### config.mk
export PLATFORM = ihp-sg13g2
export DESIGN_NAME = machine_timer
export DESIGN_NICKNAME = d
export VERILOG_FILES = /design/src/rtl/riscV_unrn_pkg.sv /design/src/rtl/machine_timer_prescaler.sv /design/src/rtl/machine_timer.sv
export SDC_FILE = /design/constraint.sdc
export NUM_CORES = 1
export LEC_CHECK = 0
export ABC_AREA = 1
export BUFFER_PORTS_ARGS = -buffer_cell sg13g2_buf_2
export CORE_MARGIN = 20
export CORE_UTILIZATION = 65
export CTS_BUF_LIST = sg13g2_buf_2 sg13g2_buf_4 sg13g2_buf_8
export CTS_CLUSTER_DIAMETER = 80
export DETAILED_ROUTE_END_ITERATION = 8
export PLACE_DENSITY_LB_ADDON = 0.12
export SLEW_MARGIN = 20
export SYNTH_ARGS = -nofsm -noshare
export SYNTH_HDL_FRONTEND = slang
export SYNTH_SLANG_ARGS = --single-unit
export TNS_END_PERCENT = 50
### constraint.sdc
create_clock -name clk -period 6.65 [get_ports clk]
set_input_delay 0.665 -clock clk [delete_from_list [all_inputs] [get_ports clk]]
set_output_delay 0.665 -clock clk [all_outputs]
set_load 0.05 [all_outputs]
### src/rtl/riscV_unrn_pkg.sv
// riscV_unrn_pkg: shared memory map, access-size encoding and timer address decode
package riscV_unrn_pkg;
  localparam logic [31:0] MTIME_MEM_ADDRESS_LOW     = 32'h0000_8004;
  localparam logic [31:0] MTIME_MEM_ADDRESS_HIGH    = 32'h0000_8008;
  localparam logic [31:0] MTIMECMP_MEM_ADDRESS_LOW  = 32'h0000_800C;
  localparam logic [31:0] MTIMECMP_MEM_ADDRESS_HIGH = 32'h0000_8010;
  localparam logic [63:0] MTIMECMP_RESET_VAL        = 64'hFFFF_FFFF_FFFF_FFFF;
  typedef enum logic [1:0] {
    BYTE = 2'b00,
    HALF = 2'b01,
    WORD = 2'b10
  } mem_size_t;
  typedef enum logic [2:0] {
    SEL_NONE,
    SEL_MTIME_LO,
    SEL_MTIME_HI,
    SEL_MTIMECMP_LO,
    SEL_MTIMECMP_HI
  } timer_sel_e;
  function automatic timer_sel_e timer_decode(input logic [31:0] addr);
    return addr == MTIME_MEM_ADDRESS_LOW     ? SEL_MTIME_LO    :
           addr == MTIME_MEM_ADDRESS_HIGH    ? SEL_MTIME_HI    :
           addr == MTIMECMP_MEM_ADDRESS_LOW  ? SEL_MTIMECMP_LO :
           addr == MTIMECMP_MEM_ADDRESS_HIGH ? SEL_MTIMECMP_HI : SEL_NONE;
  endfunction
endpackage

### src/rtl/machine_timer_prescaler.sv
// machine_timer_prescaler: divides the core clock into one-cycle mtime ticks every PRESCALE cycles
module machine_timer_prescaler #(
  parameter int unsigned PRESCALE = 1
) (
  input  logic clk,
  input  logic rst,
  output logic tick
);
  logic [15:0] cnt_q, cnt_d;
  always_comb begin
    tick  = cnt_q == 16'(PRESCALE - 1);
    cnt_d = tick ? 16'd0 : cnt_q + 16'd1;
  end
  always_ff @(posedge clk or posedge rst) begin
    if (rst) cnt_q <= '0;
    else     cnt_q <= cnt_d;
  end
endmodule

### src/rtl/machine_timer.sv
// machine_timer: RISC-V mtime/mtimecmp with mtip; MACHINE_TIMER_MTIME_WR_EN makes mtime writable
module machine_timer
  import riscV_unrn_pkg::*;
#(
  parameter int unsigned PRESCALE = 1
) (
  input  logic        clk,
  input  logic        rst,
  input  logic        req_valid,
  input  logic        req_we,
  input  logic [1:0]  req_size,
  input  logic [31:0] req_addr,
  input  logic [31:0] req_wdata,
  output logic        rsp_valid,
  output logic [31:0] rsp_rdata,
  output logic        rsp_err,
  output logic        mtip
);
  logic        tick, legal, wr;
  timer_sel_e  sel;
  logic [63:0] mtime_q, mtime_d, mtimecmp_q, mtimecmp_d;
  logic [31:0] rsp_rdata_q, rsp_rdata_d;
  logic        rsp_valid_q, rsp_valid_d, rsp_err_q, rsp_err_d, mtip_q, mtip_d;
  machine_timer_prescaler #(.PRESCALE(PRESCALE)) u_prescaler (
    .clk  (clk),
    .rst  (rst),
    .tick (tick)
  );
  always_comb begin
    sel = timer_decode(req_addr);
`ifdef MACHINE_TIMER_MTIME_WR_EN
    legal = req_size == WORD && sel != SEL_NONE;
`else
    legal = req_size == WORD && sel != SEL_NONE &&
            !(req_we && (sel == SEL_MTIME_LO || sel == SEL_MTIME_HI));
`endif
    wr = req_valid && req_we && legal;
    // a store into mtime overrides the tick increment for that cycle
    mtime_d = wr && sel == SEL_MTIME_LO ? {mtime_q[63:32], req_wdata} :
              wr && sel == SEL_MTIME_HI ? {req_wdata, mtime_q[31:0]} :
              tick ? mtime_q + 64'd1 : mtime_q;
    mtimecmp_d = wr && sel == SEL_MTIMECMP_LO ? {mtimecmp_q[63:32], req_wdata} :
                 wr && sel == SEL_MTIMECMP_HI ? {req_wdata, mtimecmp_q[31:0]} : mtimecmp_q;
    rsp_valid_d = req_valid;
    rsp_err_d   = req_valid && !legal;
    rsp_rdata_d = !(req_valid && !req_we && legal) ? 32'd0 :
                  sel == SEL_MTIME_LO    ? mtime_q[31:0]     :
                  sel == SEL_MTIME_HI    ? mtime_q[63:32]    :
                  sel == SEL_MTIMECMP_LO ? mtimecmp_q[31:0]  : mtimecmp_q[63:32];
    mtip_d = mtime_d >= mtimecmp_d;
  end
  always_ff @(posedge clk or posedge rst) begin
    if (rst) begin
      mtime_q     <= '0;
      mtimecmp_q  <= MTIMECMP_RESET_VAL;
      rsp_valid_q <= 1'b0;
      rsp_err_q   <= 1'b0;
      rsp_rdata_q <= '0;
      mtip_q      <= 1'b0;
    end else begin
      mtime_q     <= mtime_d;
      mtimecmp_q  <= mtimecmp_d;
      rsp_valid_q <= rsp_valid_d;
      rsp_err_q   <= rsp_err_d;
      rsp_rdata_q <= rsp_rdata_d;
      mtip_q      <= mtip_d;
    end
  end
  assign rsp_valid = rsp_valid_q;
  assign rsp_rdata = rsp_rdata_q;
  assign rsp_err   = rsp_err_q;
  assign mtip      = mtip_q;
endmodule

==> results.rst, run 1 <==
.. list-table::
   :header-rows: 1

   * - Metric
     - Value
   * - Run status
     - complete, but fails checks
   * - Violated checks
     - fanout limit
   * - Number of pins with negative max-slew slack in the final report
     - 0
   * - Die ar.
     - 41600 sq um
   * - Number of input and output port buffers inserted
     - 104
   * - Count of nets left with antenna violations after detail routing
     - 0
   * - Peak supply drop
     - 0.00636 V
   * - Total via count in the routed design
     - 8622
   * - Relative area change from synthesis to final layout
     - 13.2%
   * - Total Wirelength
     - between 30000 and 40000 um
   * - Final HPWL from detailed placement
     - approximately 28000 um
   * - Count of fill cells added during filler insertion
     - 1177
   * - Share of post-route cells with drive strength above 1
     - 13.5%
   * - Post-CTS setup buffer count
     - 0
   * - Final RePlAce weighted congestion
     - 0.503
   * - Detailed-routing iteration count for the pre-antenna-repair pass
     - 4
   * - Final net count
     - around 1500
   * - Clock edge transition at the registers on the reported setup and hold paths
     - 0.03 ns
   * - Number of DRC markers after the initial detailed-route iteration
     - 460
   * - Reg2Reg Capture Point
     - mtip
   * - Pwr/cell area
     - approximately 120 nW/um^2
   * - Sum of negative setup slack
     - 0 ns
   * - Count of different cell masters after synthesis
     - 29
   * - Final Util
     - about 76%
   * - Number of max-fanout violations in the final report
     - 1
   * - Number of antenna violations at the first check in global routing
     - 0
   * - Setup Viol. Count Final
     - 0
   * - Setup crit start kind
     - flip-flop
   * - Part of the cycle the worst path needs
     - just under 70%
   * - Max transition margin
     - a little over half
   * - Mapped Nets
     - between 1000 and 1500
   * - Well tap count
     - 0
   * - Buffers from clock root to sink, at most
     - 3
   * - Hold Path Sink
     - u_prescaler.cnt_q[0]
   * - CTS buffer count
     - 49
   * - GRT Total Usage
     - 11.3%
   * - Mean Syn Cell Area
     - 14.5 sq um
   * - Period minus WS final
     - 4.48 ns
   * - Netlist area before placement
     - approximately 17000 sq um
   * - DP Area
     - roughly 19000 sq um
   * - Pin count of the biggest net entering global routing
     - 17
   * - Max Fclk
     - 223 MHz
   * - Critical path's largest stage delay
     - a little under 0.4 ns
   * - Die boundary height
     - between 200 and 250 um
   * - Diode count
     - 0
   * - Setup repair after global routing missed its margin
     - no
   * - Hold Crit Class
     - flip-flop to flip-flop
   * - Final hold vios
     - 0
   * - Clock H-tree levels
     - 5
   * - Number of buffers inserted for hold repair after clock tree synthesis
     - 0
   * - Most numerous cell on the critical path
     - sg13g2_nand2_1
   * - # IOs
     - 105
   * - Slowest stage cell on the critical path
     - sg13g2_nand4_1
   * - CP Class
     - flip-flop to flip-flop
   * - #FFs+latches synth
     - 179
   * - Final instance area
     - 19800 sq um
   * - Number of warning messages in the yosys log
     - 1
   * - Floorplan row count
     - 42
   * - Remaining DRCs
     - 0
   * - Die X-Extent
     - 204 um
   * - Worst reg-to-reg path cell count
     - 27
   * - Worst Setup End Kind
     - flip-flop
   * - Critical path peak fanout
     - 8
   * - Starting density of the core
     - between 60% and 70%
   * - Crit Reg-Reg Startpoint
     - u_prescaler.cnt_q[8]
   * - Via count of the first global-routing pass
     - 8440
   * - Global-route wire length before repair
     - 55500 um
   * - TritonCTS clock tree
     - built
   * - Routed length per placed instance
     - 25.4 um
   * - Static Leakage
     - 0.498 uW
   * - Hold Path Origin
     - u_prescaler.cnt_q[0]
   * - Grt ovf
     - 0
   * - CTS-repair resized insts
     - 0
   * - Part of the Yosys area used for sequential elements
     - 50.2%
   * - R2R setup slack
     - between 2 and 2.5 ns
   * - Number of instances on the worst hold path
     - 1
   * - Count of mapped cells out of synthesis
     - 1206
   * - Clk root buf
     - sg13g2_buf_8
   * - Least-Margin Pin Slew
     - 1.18 ns
   * - Latest clock arrival within the worst-skew pair
     - 0.31 ns
   * - Maxcap violations
     - 0
   * - Clk_skew
     - 0.00688 ns
   * - CP Data Arrival Time
     - 4.67 ns
   * - Count of clock tree sinks
     - 179
   * - Worst EP required
     - 6.84 ns
   * - Core area
     - 26000 sq um
   * - Detail-routed via count per cell
     - between 6 and 7
==> worst max-delay path: cells and delay by family (launching register included) <==
family        cells  cell delay, ns
simple gates     27            4.14
flops             1            0.20
==> power by group <==
group | switching [uW] | internal (uW) | total (uW)
Clock | 315 | 545 | 860
Combinational | 22.2 | 14.0 | 36.4
Sequential | 0.0762 | 1450 | 1450
Total | 337 | 2010 | 2350
==> cells in the mapped netlist, drive strengths merged <==
cell    number  area (sq um)
buf         43           365
nor4        14           152
xnor2       40           581
a21oi      114          1040
nand3       36           327
nor2       240          1790
nor2b       23           212
dfrbpq     179          8770
and3         3          38.1
xor2        13           189
or4          1          14.5
nand2b      37           336
a22oi       43           466
and2         6          54.4
nor3        17           198
nand4       16           174
or2          5          45.4
inv        119           650
nand2      197          1470
o21ai       50           454
nand3b      10           127
==> worst max-delay path by stage <==
stage | to | slack [ns] | startpoint | cells after the start
floorplan | mtime_q[0] | 2.74 | rst | 1
global placement | mtip | 2.46 | u_prescaler.cnt_q[8] | 24
detailed placement | mtip | 2.27 | u_prescaler.cnt_q[10] | 27
CTS | mtip | 2.22 | u_prescaler.cnt_q[10] | 24
global route | mtip | 1.70 | u_prescaler.cnt_q[10] | 24
finish | mtip | 2.17 | u_prescaler.cnt_q[8] | 27
==> registers in the layout, indices dropped and copies added, names as in the netlist <==
register / count
mtime_q: 64
mtip: 1
rsp_rdata: 32
mtimecmp_q: 64
rsp_err: 1
rsp_valid: 1
u_prescaler.cnt_q: 16
==> metrics by stage <==
stage | total power (uW) | hold WS [ns] | setup slack (ns) | std cells
6_report | 2350 | 0.291 | 2.17 | 1397
3_5_place_dp | 1500 | 0.284 | 2.27 | 1335
4_1_cts | 2360 | 0.292 | 2.22 | 1397
2_1_floorplan | 1490 | 0.251 | 2.74 | 1206
5_1_grt | 2410 | 0.309 | 1.70 | 1397
3_3_place_gp | 1500 | 0.264 | 2.46 | 1335
==> cell usage in the layout (no fill, tap or decap) <==
master           count
sg13g2_buf_1        68
sg13g2_buf_2       104
sg13g2_a22oi_1      43
sg13g2_inv_1       131
sg13g2_inv_2         1
sg13g2_nand3_1      36
sg13g2_dfrbpq_1    179
sg13g2_buf_8        49
sg13g2_a21oi_1     113
sg13g2_xor2_1       13
sg13g2_nor2_2       14
sg13g2_or4_1         1
sg13g2_o21ai_1      50
sg13g2_nor2_1      226
sg13g2_nand3b_1     10
sg13g2_nand2_2      12
sg13g2_nand4_1      16
sg13g2_nor4_1       14
sg13g2_or2_1         5
sg13g2_and2_1        6
sg13g2_nor3_1       11
sg13g2_nor2b_2       1
sg13g2_nand2b_1     37
sg13g2_xnor2_1      40
sg13g2_nand2_1     185
sg13g2_nor3_2        6
sg13g2_a21oi_2       1
sg13g2_and3_1        3
sg13g2_nor2b_1      22
==> per-layer routing <==
layer | GRT usage, % | up-vias | routed length, um
Metal1 | - | 4432 | -
Metal2 | 29.1 | 3930 | 18800
Metal3 | 17.3 | 257 | 15000
Metal4 | 0.275 | 3 | 1620
Metal5 | 0 | - | 30
==> area by class of cell <==
type	instances	area (sq um)	area share [%]
Sequential cell	179	8770	44.4
Multi-Input combinational cell	865	7670	38.8
Timing Repair Buffer	172	1440	7.27
Clock buffer	49	1160	5.85
Inverter	119	650	3.29
Clock inverter	13	70.8	0.358
==> cell families (layout without fill, tap and decap cells) <==
family          count (synthesis)  in the layout  synth area share (%)
compound gates                207            207                  11.2
xor+xnor                       53             53                  4.41
buf+inv                       162            353                  5.81
simple gates                  605            605                  28.3
flops                         179            179                  50.2
Note: power is estimated with default switching activity, not from simulation.
==> run 2, diff against run 1 <==
ABC_AREA = 0   (was 1)
CORE_UTILIZATION = 55   (was 65)
clock period = 4.1 ns   (was 6.65 ns; I/O delays follow)
==> results.rst, run 2 <==
.. list-table::
   :header-rows: 1

   * - Metric
     - Value
   * - Remaining DRCs
     - 0 (unchanged)
   * - Routed length on Metal4
     - 859 um (-47%)
   * - Count of mapped cells out of synthesis
     - 1151 (-4.6%)
   * - Period minus WS final
     - 3.01 ns (-1.47 ns)
   * - Post-CTS setup buffer count
     - 0 (unchanged)
   * - Cell Chain, Critical Path
     - and4_1 > nand4_1 > buf_1 > nor3_2 > xnor2_1 > xnor2_1 > nor4_1 > nand2b_1 > a221oi_1 > a221oi_1 > nor2b_1 > nor4_2 > nor2_1
   * - Violated checks
     - fanout limit
   * - Critical path's largest stage delay
     - 0.47 ns (+0.08 ns)
   * - Part of the Yosys area used for sequential elements
     - 48.1% (-2.1 points)
   * - Run status
     - complete, but fails checks
   * - Commonest cells after routing, fill and taps aside
     - sg13g2_dfrbpq_1, sg13g2_nand2_1, sg13g2_inv_1
   * - Grt ovf
     - 0 (unchanged)
   * - Share of the synthesized area in the top cell type
     - 48.1% (-2.1 points)
   * - Total via count in the routed design
     - 8581 (-0.48%)
   * - Worst EP required
     - 4.29 ns (-2.55 ns)
   * - Detail-routed via count per cell
     - 6.53 (+5.7%)
   * - Share of post-route cells with drive strength above 1
     - 12.9% (-0.53 points)
   * - Final HPWL from detailed placement
     - 30300 um (+8.4%)
   * - Max Fclk
     - 332 MHz (+49%)
   * - Starting density of the core
     - 56.5% (-11 points)
   * - Worst reg-to-reg path cell count
     - 13 (-52%)
   * - Sum of Metal3 wire segment lengths after detailed routing
     - 17300 um (+16%)
   * - Count of clock tree sinks
     - 179 (unchanged)
   * - Final net count
     - 1374 (-5.6%)
   * - # IOs
     - 105 (unchanged)
   * - Slowest stage cell on the critical path
     - sg13g2_nand4_1
   * - Number of input and output port buffers inserted
     - 104 (unchanged)
   * - GRT Total Usage
     - 10.4% (-0.97 points)
   * - Number of DRC markers after the initial detailed-route iteration
     - 455 (-1.1%)
   * - Sum of negative setup slack
     - 0 ns (unchanged)
   * - Number of warning messages in the yosys log
     - 1 (unchanged)
   * - Pwr/cell area
     - 188 nW/um^2 (+58%)
   * - Die X-Extent
     - 222 um (+8.9%)
   * - Number of buffers inserted for hold repair after clock tree synthesis
     - 0 (unchanged)
   * - CTS buffer count
     - 49 (unchanged)
   * - Library cell occupying the most area in the post-synthesis netlist
     - sg13g2_dfrbpq_1
   * - Clock H-tree levels
     - 5 (unchanged)
   * - Count of nets left with antenna violations after detail routing
     - 0 (unchanged)
   * - Clk root buf
     - sg13g2_buf_8
   * - Clock edge transition at the registers on the reported setup and hold paths
     - 0.03 ns (about the same)
   * - Least-Margin Pin Slew
     - 0.628 ns (-0.548 ns)
   * - Mapped Nets
     - 1221 (-4.3%)
   * - Final instance area
     - 20300 sq um (+2.5%)
   * - Number of max-fanout violations in the final report
     - 1 (unchanged)
   * - Detailed-routing iteration count for the pre-antenna-repair pass
     - 4 (unchanged)
   * - Diode count
     - 0 (unchanged)
   * - Mean Syn Cell Area
     - 15.8 sq um (+9.4%)
   * - Relative area change from synthesis to final layout
     - 11.1%
   * - CTS-repair resized insts
     - 0 (unchanged)
   * - Final hold vios
     - 0 (unchanged)
   * - Part of the cycle the worst path needs
     - 73.4% (+6.1 points)
   * - #FFs+latches synth
     - 179 (unchanged)
   * - Critical path peak fanout
     - 8 (unchanged)
   * - Hold Path Origin
     - req_valid
   * - Hold Path Sink
     - rsp_valid
   * - Area taken by multi-input logic gates
     - 8160 sq um (+6.3%)
   * - R2R setup slack
     - 1.09 ns (-1.08 ns)
   * - Number of antenna violations at the first check in global routing
     - 0 (unchanged)
   * - Most common cell after layout, fill and taps aside
     - sg13g2_dfrbpq_1
   * - Crit Reg-Reg Startpoint
     - mtime_q[7]
   * - Well tap count
     - 0 (unchanged)
   * - TritonCTS clock tree
     - built
   * - Netlist area before placement
     - 18200 sq um (+4.4%)
   * - Buffers from clock root to sink, at most
     - 3 (unchanged)
   * - Number of pins with negative max-slew slack in the final report
     - 0 (unchanged)
   * - Maxcap violations
     - 0 (unchanged)
   * - Top cells by count, synth
     - sg13g2_dfrbpq_1, sg13g2_nand2_1, sg13g2_inv_1, sg13g2_a21oi_1, sg13g2_nand3_1
   * - Combined buffer and inverter count along the critical path
     - 1 (+1)
   * - Most frequently used flop master after synthesis
     - sg13g2_dfrbpq_1
   * - Total Wirelength
     - 37800 um (+6.4%)
   * - CP Class
     - flip-flop to flip-flop
   * - Global-route wire length before repair
     - 58900 um (+6.2%)
   * - Top cell family by delay on the critical path
     - simple AND/OR/NAND/NOR gates
   * - Main area contributors after synthesis
     - sg13g2_dfrbpq_1, sg13g2_nand2_1, sg13g2_xnor2_1
   * - Reg2Reg Capture Point
     - mtip
   * - CP Data Arrival Time
     - 3.20 ns (-1.47 ns)
   * - Core area
     - 32200 sq um (+24%)
   * - Final RePlAce weighted congestion
     - 0.547 (+8.9%)
   * - Setup crit start kind
     - flip-flop
   * - Worst Setup End Kind
     - flip-flop
   * - Peak supply drop
     - 0.00291 V (-54%)
   * - Final Util
     - 62.9% (-13 points)
   * - Setup repair after global routing missed its margin
     - no
   * - Count of fill cells added during filler insertion
     - 1688 (+43%)
   * - Most used standard cell by instance count after synthesis
     - sg13g2_dfrbpq_1
   * - Via count of the first global-routing pass
     - 8842 (+4.8%)
   * - Hold Crit Class
     - input pin to flip-flop
   * - Max transition margin
     - 75.0% (+22 points)
   * - Die ar.
     - 49300 sq um (+19%)
   * - WL Metal2
     - 19500 um (+3.7%)
   * - Count of different cell masters after synthesis
     - 33 (+14%)
   * - Routed length per placed instance
     - 28.7 um (+13%)
   * - Floorplan row count
     - 47 (+12%)
   * - Die boundary height
     - 222 um (+8.9%)
   * - Pin count of the biggest net entering global routing
     - 17 (unchanged)
   * - Number of instances on the worst hold path
     - 1 (unchanged)
   * - Clk_skew
     - 0.0150 ns (+0.00810 ns)
   * - DP Area
     - 19000 sq um (+2.7%)
   * - Latest clock arrival within the worst-skew pair
     - 0.32 ns (about the same)
   * - Setup Viol. Count Final
     - 0 (unchanged)
   * - Static Leakage
     - 0.850 uW (+71%)
   * - Area of all sequential standard cells
     - 8770 sq um (unchanged)
run 2: cell count changes after synthesis, sizes merged, moves of 21 or more:
cell / change
nand3: +40
buf: +34
mux2: +26
xnor2: +21
xor2: +24
a21oi: -37
nor4: +29
nand2: -50
nand2b: -27
nor2: -182
run 2: cell type report:
cell class                      count  share of cell area [%]
Clock buffer                       49                    5.70
Clock inverter                     13                   0.349
Inverter                          111                    2.98
Multi-Input combinational cell    784                    40.3
Sequential cell                   179                    43.3
Timing Repair Buffer              179                    7.40
run 2: metal layers:
| metal | track usage [%] | share of wire [%] | vias to the layer above |
|---|---|---|---|
| Metal1 | - | - | 4397 |
| Metal2 | 25.3 | 52 | 3995 |
| Metal3 | 17.0 | 46 | 187 |
| Metal4 | 0 | 2.3 | 2 |
| Metal5 | 0 | 0.019 | - |
run 2: report_power, final:
part / internal, uW / total [uW] / switching (uW)
clock network: 884 / 1400 / 513
registers: 2340 / 2340 / 0.126
logic: 24.2 / 69.6 / 45.3
total: 3250 / 3810 / 559
run 2: kinds of logic after synthesis:
group                  Yosys count  synth area share [%]
XOR/XNOR                        98                  7.80
AND/OR/NAND/NOR                457                  23.2
flip-flops                     179                  48.1
buffers and inverters          188                  7.12
multiplexers                    26                  2.59
AO/OA/AOI/OAI                  203                  11.2
run 2: through the flow:
stage	worst slack [ns]	hold WS [ns]	instances	power, uW
6_report	1.09	0.204	1315	3810
3_5_place_dp	0.798	0.289	1253	2430
3_3_place_gp	0.888	0.286	1253	2430
4_1_cts	1.12	0.192	1315	3820
2_1_floorplan	0.442	0.269	1151	2400
5_1_grt	0.817	0.146	1315	3900
run 2: how the worst max path moves through the flow:
| stage | from | endpoint | slack, ns | cells past startpoint |
|---|---|---|---|---|
| after CTS | u_prescaler.cnt_q[12] | mtip | 1.12 | 13 |
| after detailed placement | req_addr[13] | mtip | 0.80 | 15 |
| after global routing | mtime_q[7] | mtip | 0.82 | 13 |
| final | mtime_q[7] | mtip | 1.09 | 13 |
| after global placement | req_addr[13] | mtip | 0.89 | 15 |
| after floorplan | rst | mtime_q[0] | 0.44 | 1 |
==> run 3, diff against run 2 <==
clock period = 2.52 ns   (was 4.1 ns; I/O delays follow)
==> results.rst, run 3 (synthesis gave the netlist of run 2 again) <==
.. list-table::
   :header-rows: 1

   * - Metric
     - Value
   * - Worst Setup End Kind
     - flip-flop
   * - Number of DRC markers after the initial detailed-route iteration
     - 495 (+8.8%)
   * - Setup Viol. Count Final
     - 0 (unchanged)
   * - Max transition margin
     - 87.5% (+13 points)
   * - Detail-routed via count per cell
     - 6.40 (-1.9%)
   * - Period minus WS final
     - 2.43 ns (-0.584 ns)
   * - Share of post-route cells with drive strength above 1
     - 14.0% (+1.0 points)
   * - Max Fclk
     - 412 MHz (+24%)
   * - Violated checks
     - fanout limit
   * - Total via count in the routed design
     - 9128 (+6.4%)
   * - WL Metal2
     - 19700 um (+0.75%)
   * - Clock edge transition at the registers on the reported setup and hold paths
     - 0.03 ns (about the same)
   * - # IOs
     - 105 (unchanged)
   * - Clk_skew
     - 0.00715 ns (-0.00783 ns)
   * - Least-Margin Pin Slew
     - 0.314 ns (-0.314 ns)
   * - Worst EP required
     - 2.71 ns (-1.58 ns)
   * - Setup crit start kind
     - flip-flop
   * - Die ar.
     - 49300 sq um (unchanged)
   * - Part of the cycle the worst path needs
     - 96.3% (+23 points)
   * - CP Data Arrival Time
     - 2.62 ns (-0.58 ns)
   * - Maxcap violations
     - 0 (unchanged)
   * - Post-place setup slack
     - 0.0180 ns (-0.780 ns)
   * - Number of antenna violations at the first check in global routing
     - 0 (unchanged)
   * - Routed length per placed instance
     - 27.9 um (-3.0%)
   * - Detailed-routing iteration count for the pre-antenna-repair pass
     - 5 (+1)
   * - Count of fill cells added during filler insertion
     - 1635 (-3.1%)
   * - Sum of Metal3 wire segment lengths after detailed routing
     - 18400 um (+5.8%)
   * - Number of pins with negative max-slew slack in the final report
     - 0 (unchanged)
   * - Count of clock tree sinks
     - 179 (unchanged)
   * - Final net count
     - 1485 (+8.1%)
   * - Die boundary height
     - 222 um (unchanged)
   * - Count of nets left with antenna violations after detail routing
     - 0 (unchanged)
   * - Diode count
     - 0 (unchanged)
   * - Pwr/cell area
     - 293 nW/um^2 (+56%)
   * - Final-layout worst hold slack
     - 0.0562 ns (-0.148 ns)
   * - Buffers from clock root to sink, at most
     - 3 (unchanged)
   * - Die X-Extent
     - 222 um (unchanged)
   * - Relative area change from synthesis to final layout
     - 16.6%
   * - Number of input and output port buffers inserted
     - 104 (unchanged)
   * - Global-route wire length before repair
     - 60700 um (+3.1%)
   * - Clock H-tree levels
     - 5 (unchanged)
   * - Number of cells after detailed placement
     - 1350 (+7.7%)
   * - Number of max-fanout violations in the final report
     - 1 (unchanged)
   * - Via count of the first global-routing pass
     - 9223 (+4.3%)
   * - CTS buffer count
     - 49 (unchanged)
   * - Run status
     - complete, but fails checks
   * - Remaining DRCs
     - 0 (unchanged)
   * - Peak supply drop
     - 0.00829 V (+190%)
   * - GRT Total Usage
     - 10.7% (+0.32 points)
   * - Static Leakage
     - 0.801 uW (-5.7%)
   * - Final Util
     - 66.0% (+3.1 points)
   * - Grt ovf
     - 0 (unchanged)
   * - Floorplan row count
     - 47 (unchanged)
   * - CP Class
     - flip-flop to flip-flop
   * - Core area
     - 32200 sq um (unchanged)
   * - Sum of negative setup slack
     - 0 ns (unchanged)
   * - Commonest cells after routing, fill and taps aside
     - sg13g2_dfrbpq_1, sg13g2_buf_1, sg13g2_nand2_1
   * - Clk root buf
     - sg13g2_buf_8
   * - Number of standard cells in the final layout excluding fillers
     - 1426 (+8.4%)
   * - Well tap count
     - 0 (unchanged)
   * - TritonCTS clock tree
     - built
   * - Final RePlAce weighted congestion
     - 0.555 (+1.4%)
   * - Setup ws final
     - 0.0933 ns (-0.996 ns)
   * - Hold Crit Class
     - input pin to flip-flop
   * - Routed length on Metal4
     - 1650 um (+92%)
   * - Critical path peak fanout
     - 8 (unchanged)
   * - Pin count of the biggest net entering global routing
     - 17 (unchanged)
   * - Final HPWL from detailed placement
     - 31600 um (+4.0%)
   * - Total Wirelength
     - 39700 um (+5.2%)
   * - Latest clock arrival within the worst-skew pair
     - 0.31 ns (about the same)
   * - Starting density of the core
     - 56.5% (unchanged)
   * - Number of buffers inserted for hold repair after clock tree synthesis
     - 0 (unchanged)
   * - Top routing layer in use
     - Metal5
   * - Final hold vios
     - 0 (unchanged)
   * - Most common cell after layout, fill and taps aside
     - sg13g2_dfrbpq_1
[run 3: cell types whose count changed in the layout (fill, tap and decap cells not counted)]
cell | before | now
sg13g2_buf_1 | 72 | 161
sg13g2_buf_2 | 106 | 117
sg13g2_buf_4 | 1 | 9
sg13g2_buf_8 | 49 | 52
sg13g2_inv_1 | 124 | 123
sg13g2_inv_2 | 0 | 1
sg13g2_nor4_1 | 34 | 28
sg13g2_nor4_2 | 9 | 15
[run 3: metal layers]
metal   up-vias  GRT usage [%]
Metal2     4248           25.8
Metal3      234           17.7
Metal5        -              0
Metal4        2         0.0900
Metal1     4644              -
[run 3: cell type report]
cell class	count	area (sq um)	area share, %
flip-flops and latches	179	8770	41.2
multi-input cells	784	8230	38.7
clock inverters	13	70.8	0.333
inverters	111	606	2.85
repair buffers	290	2430	11.4
clock buffers	49	1160	5.44
[run 3: through the flow]
step / total power, uW / instance area (sq um)
after floorplan: 3890 / 18200
after global placement: 3960 / 19900
after detailed placement: 3960 / 19900
after CTS: 6240 / 21100
after global routing: 6370 / 21300
final: 6220 / 21300
[run 3: worst paths after layout]
| kind | from | cells past startpoint | slack (ns) | to |
|---|---|---|---|---|
| min in group asynchronous | rst | 2 | 0.26 | mtime_q[0] |
| hold reg to reg | u_prescaler.cnt_q[5] | 1 | 0.30 | u_prescaler.cnt_q[5] |
| setup reg to reg | mtime_q[12] | 15 | 0.09 | mtip |
| hold / removal | req_valid | 1 | 0.06 | rsp_valid |
| max in group asynchronous | rst | 5 | 1.48 | mtime_q[36] |
| setup / recovery | mtime_q[12] | 15 | 0.09 | mtip |
[run 3: critical path: stages (launching register included)]
cell             delay (ns)
sg13g2_dfrbpq_1        0.23
sg13g2_and4_1          0.16
sg13g2_nand4_1         0.19
sg13g2_buf_4           0.16
sg13g2_buf_1           0.15
sg13g2_nor3_2          0.21
sg13g2_buf_1           0.12
sg13g2_nand2_1         0.06
sg13g2_xor2_1          0.17
sg13g2_xnor2_1         0.15
sg13g2_nand3_1         0.11
sg13g2_nor4_1          0.18
sg13g2_or2_1           0.14
sg13g2_and4_1          0.17
sg13g2_nor4_2          0.04
sg13g2_nor2_1          0.05
[run 3: timing repair]
| item | in CTS | in global routing |
|---|---|---|
| setup buffers | 1 | 13 |
| endpoints found under the setup margin | 1 | 1 |
| resized for setup | 0 | 7 |
| pin swaps | 1 | 12 |
| gates cloned | 0 | 0 |
[run 3: power by group]
| group | internal [uW] | total [uW] | switching, uW |
|---|---|---|---|
| Combinational | 40.2 | 116 | 75.3 |
| Clock | 1440 | 2300 | 857 |
| Sequential | 3810 | 3810 | 0.193 |
| Total | 5290 | 6220 | 933 |
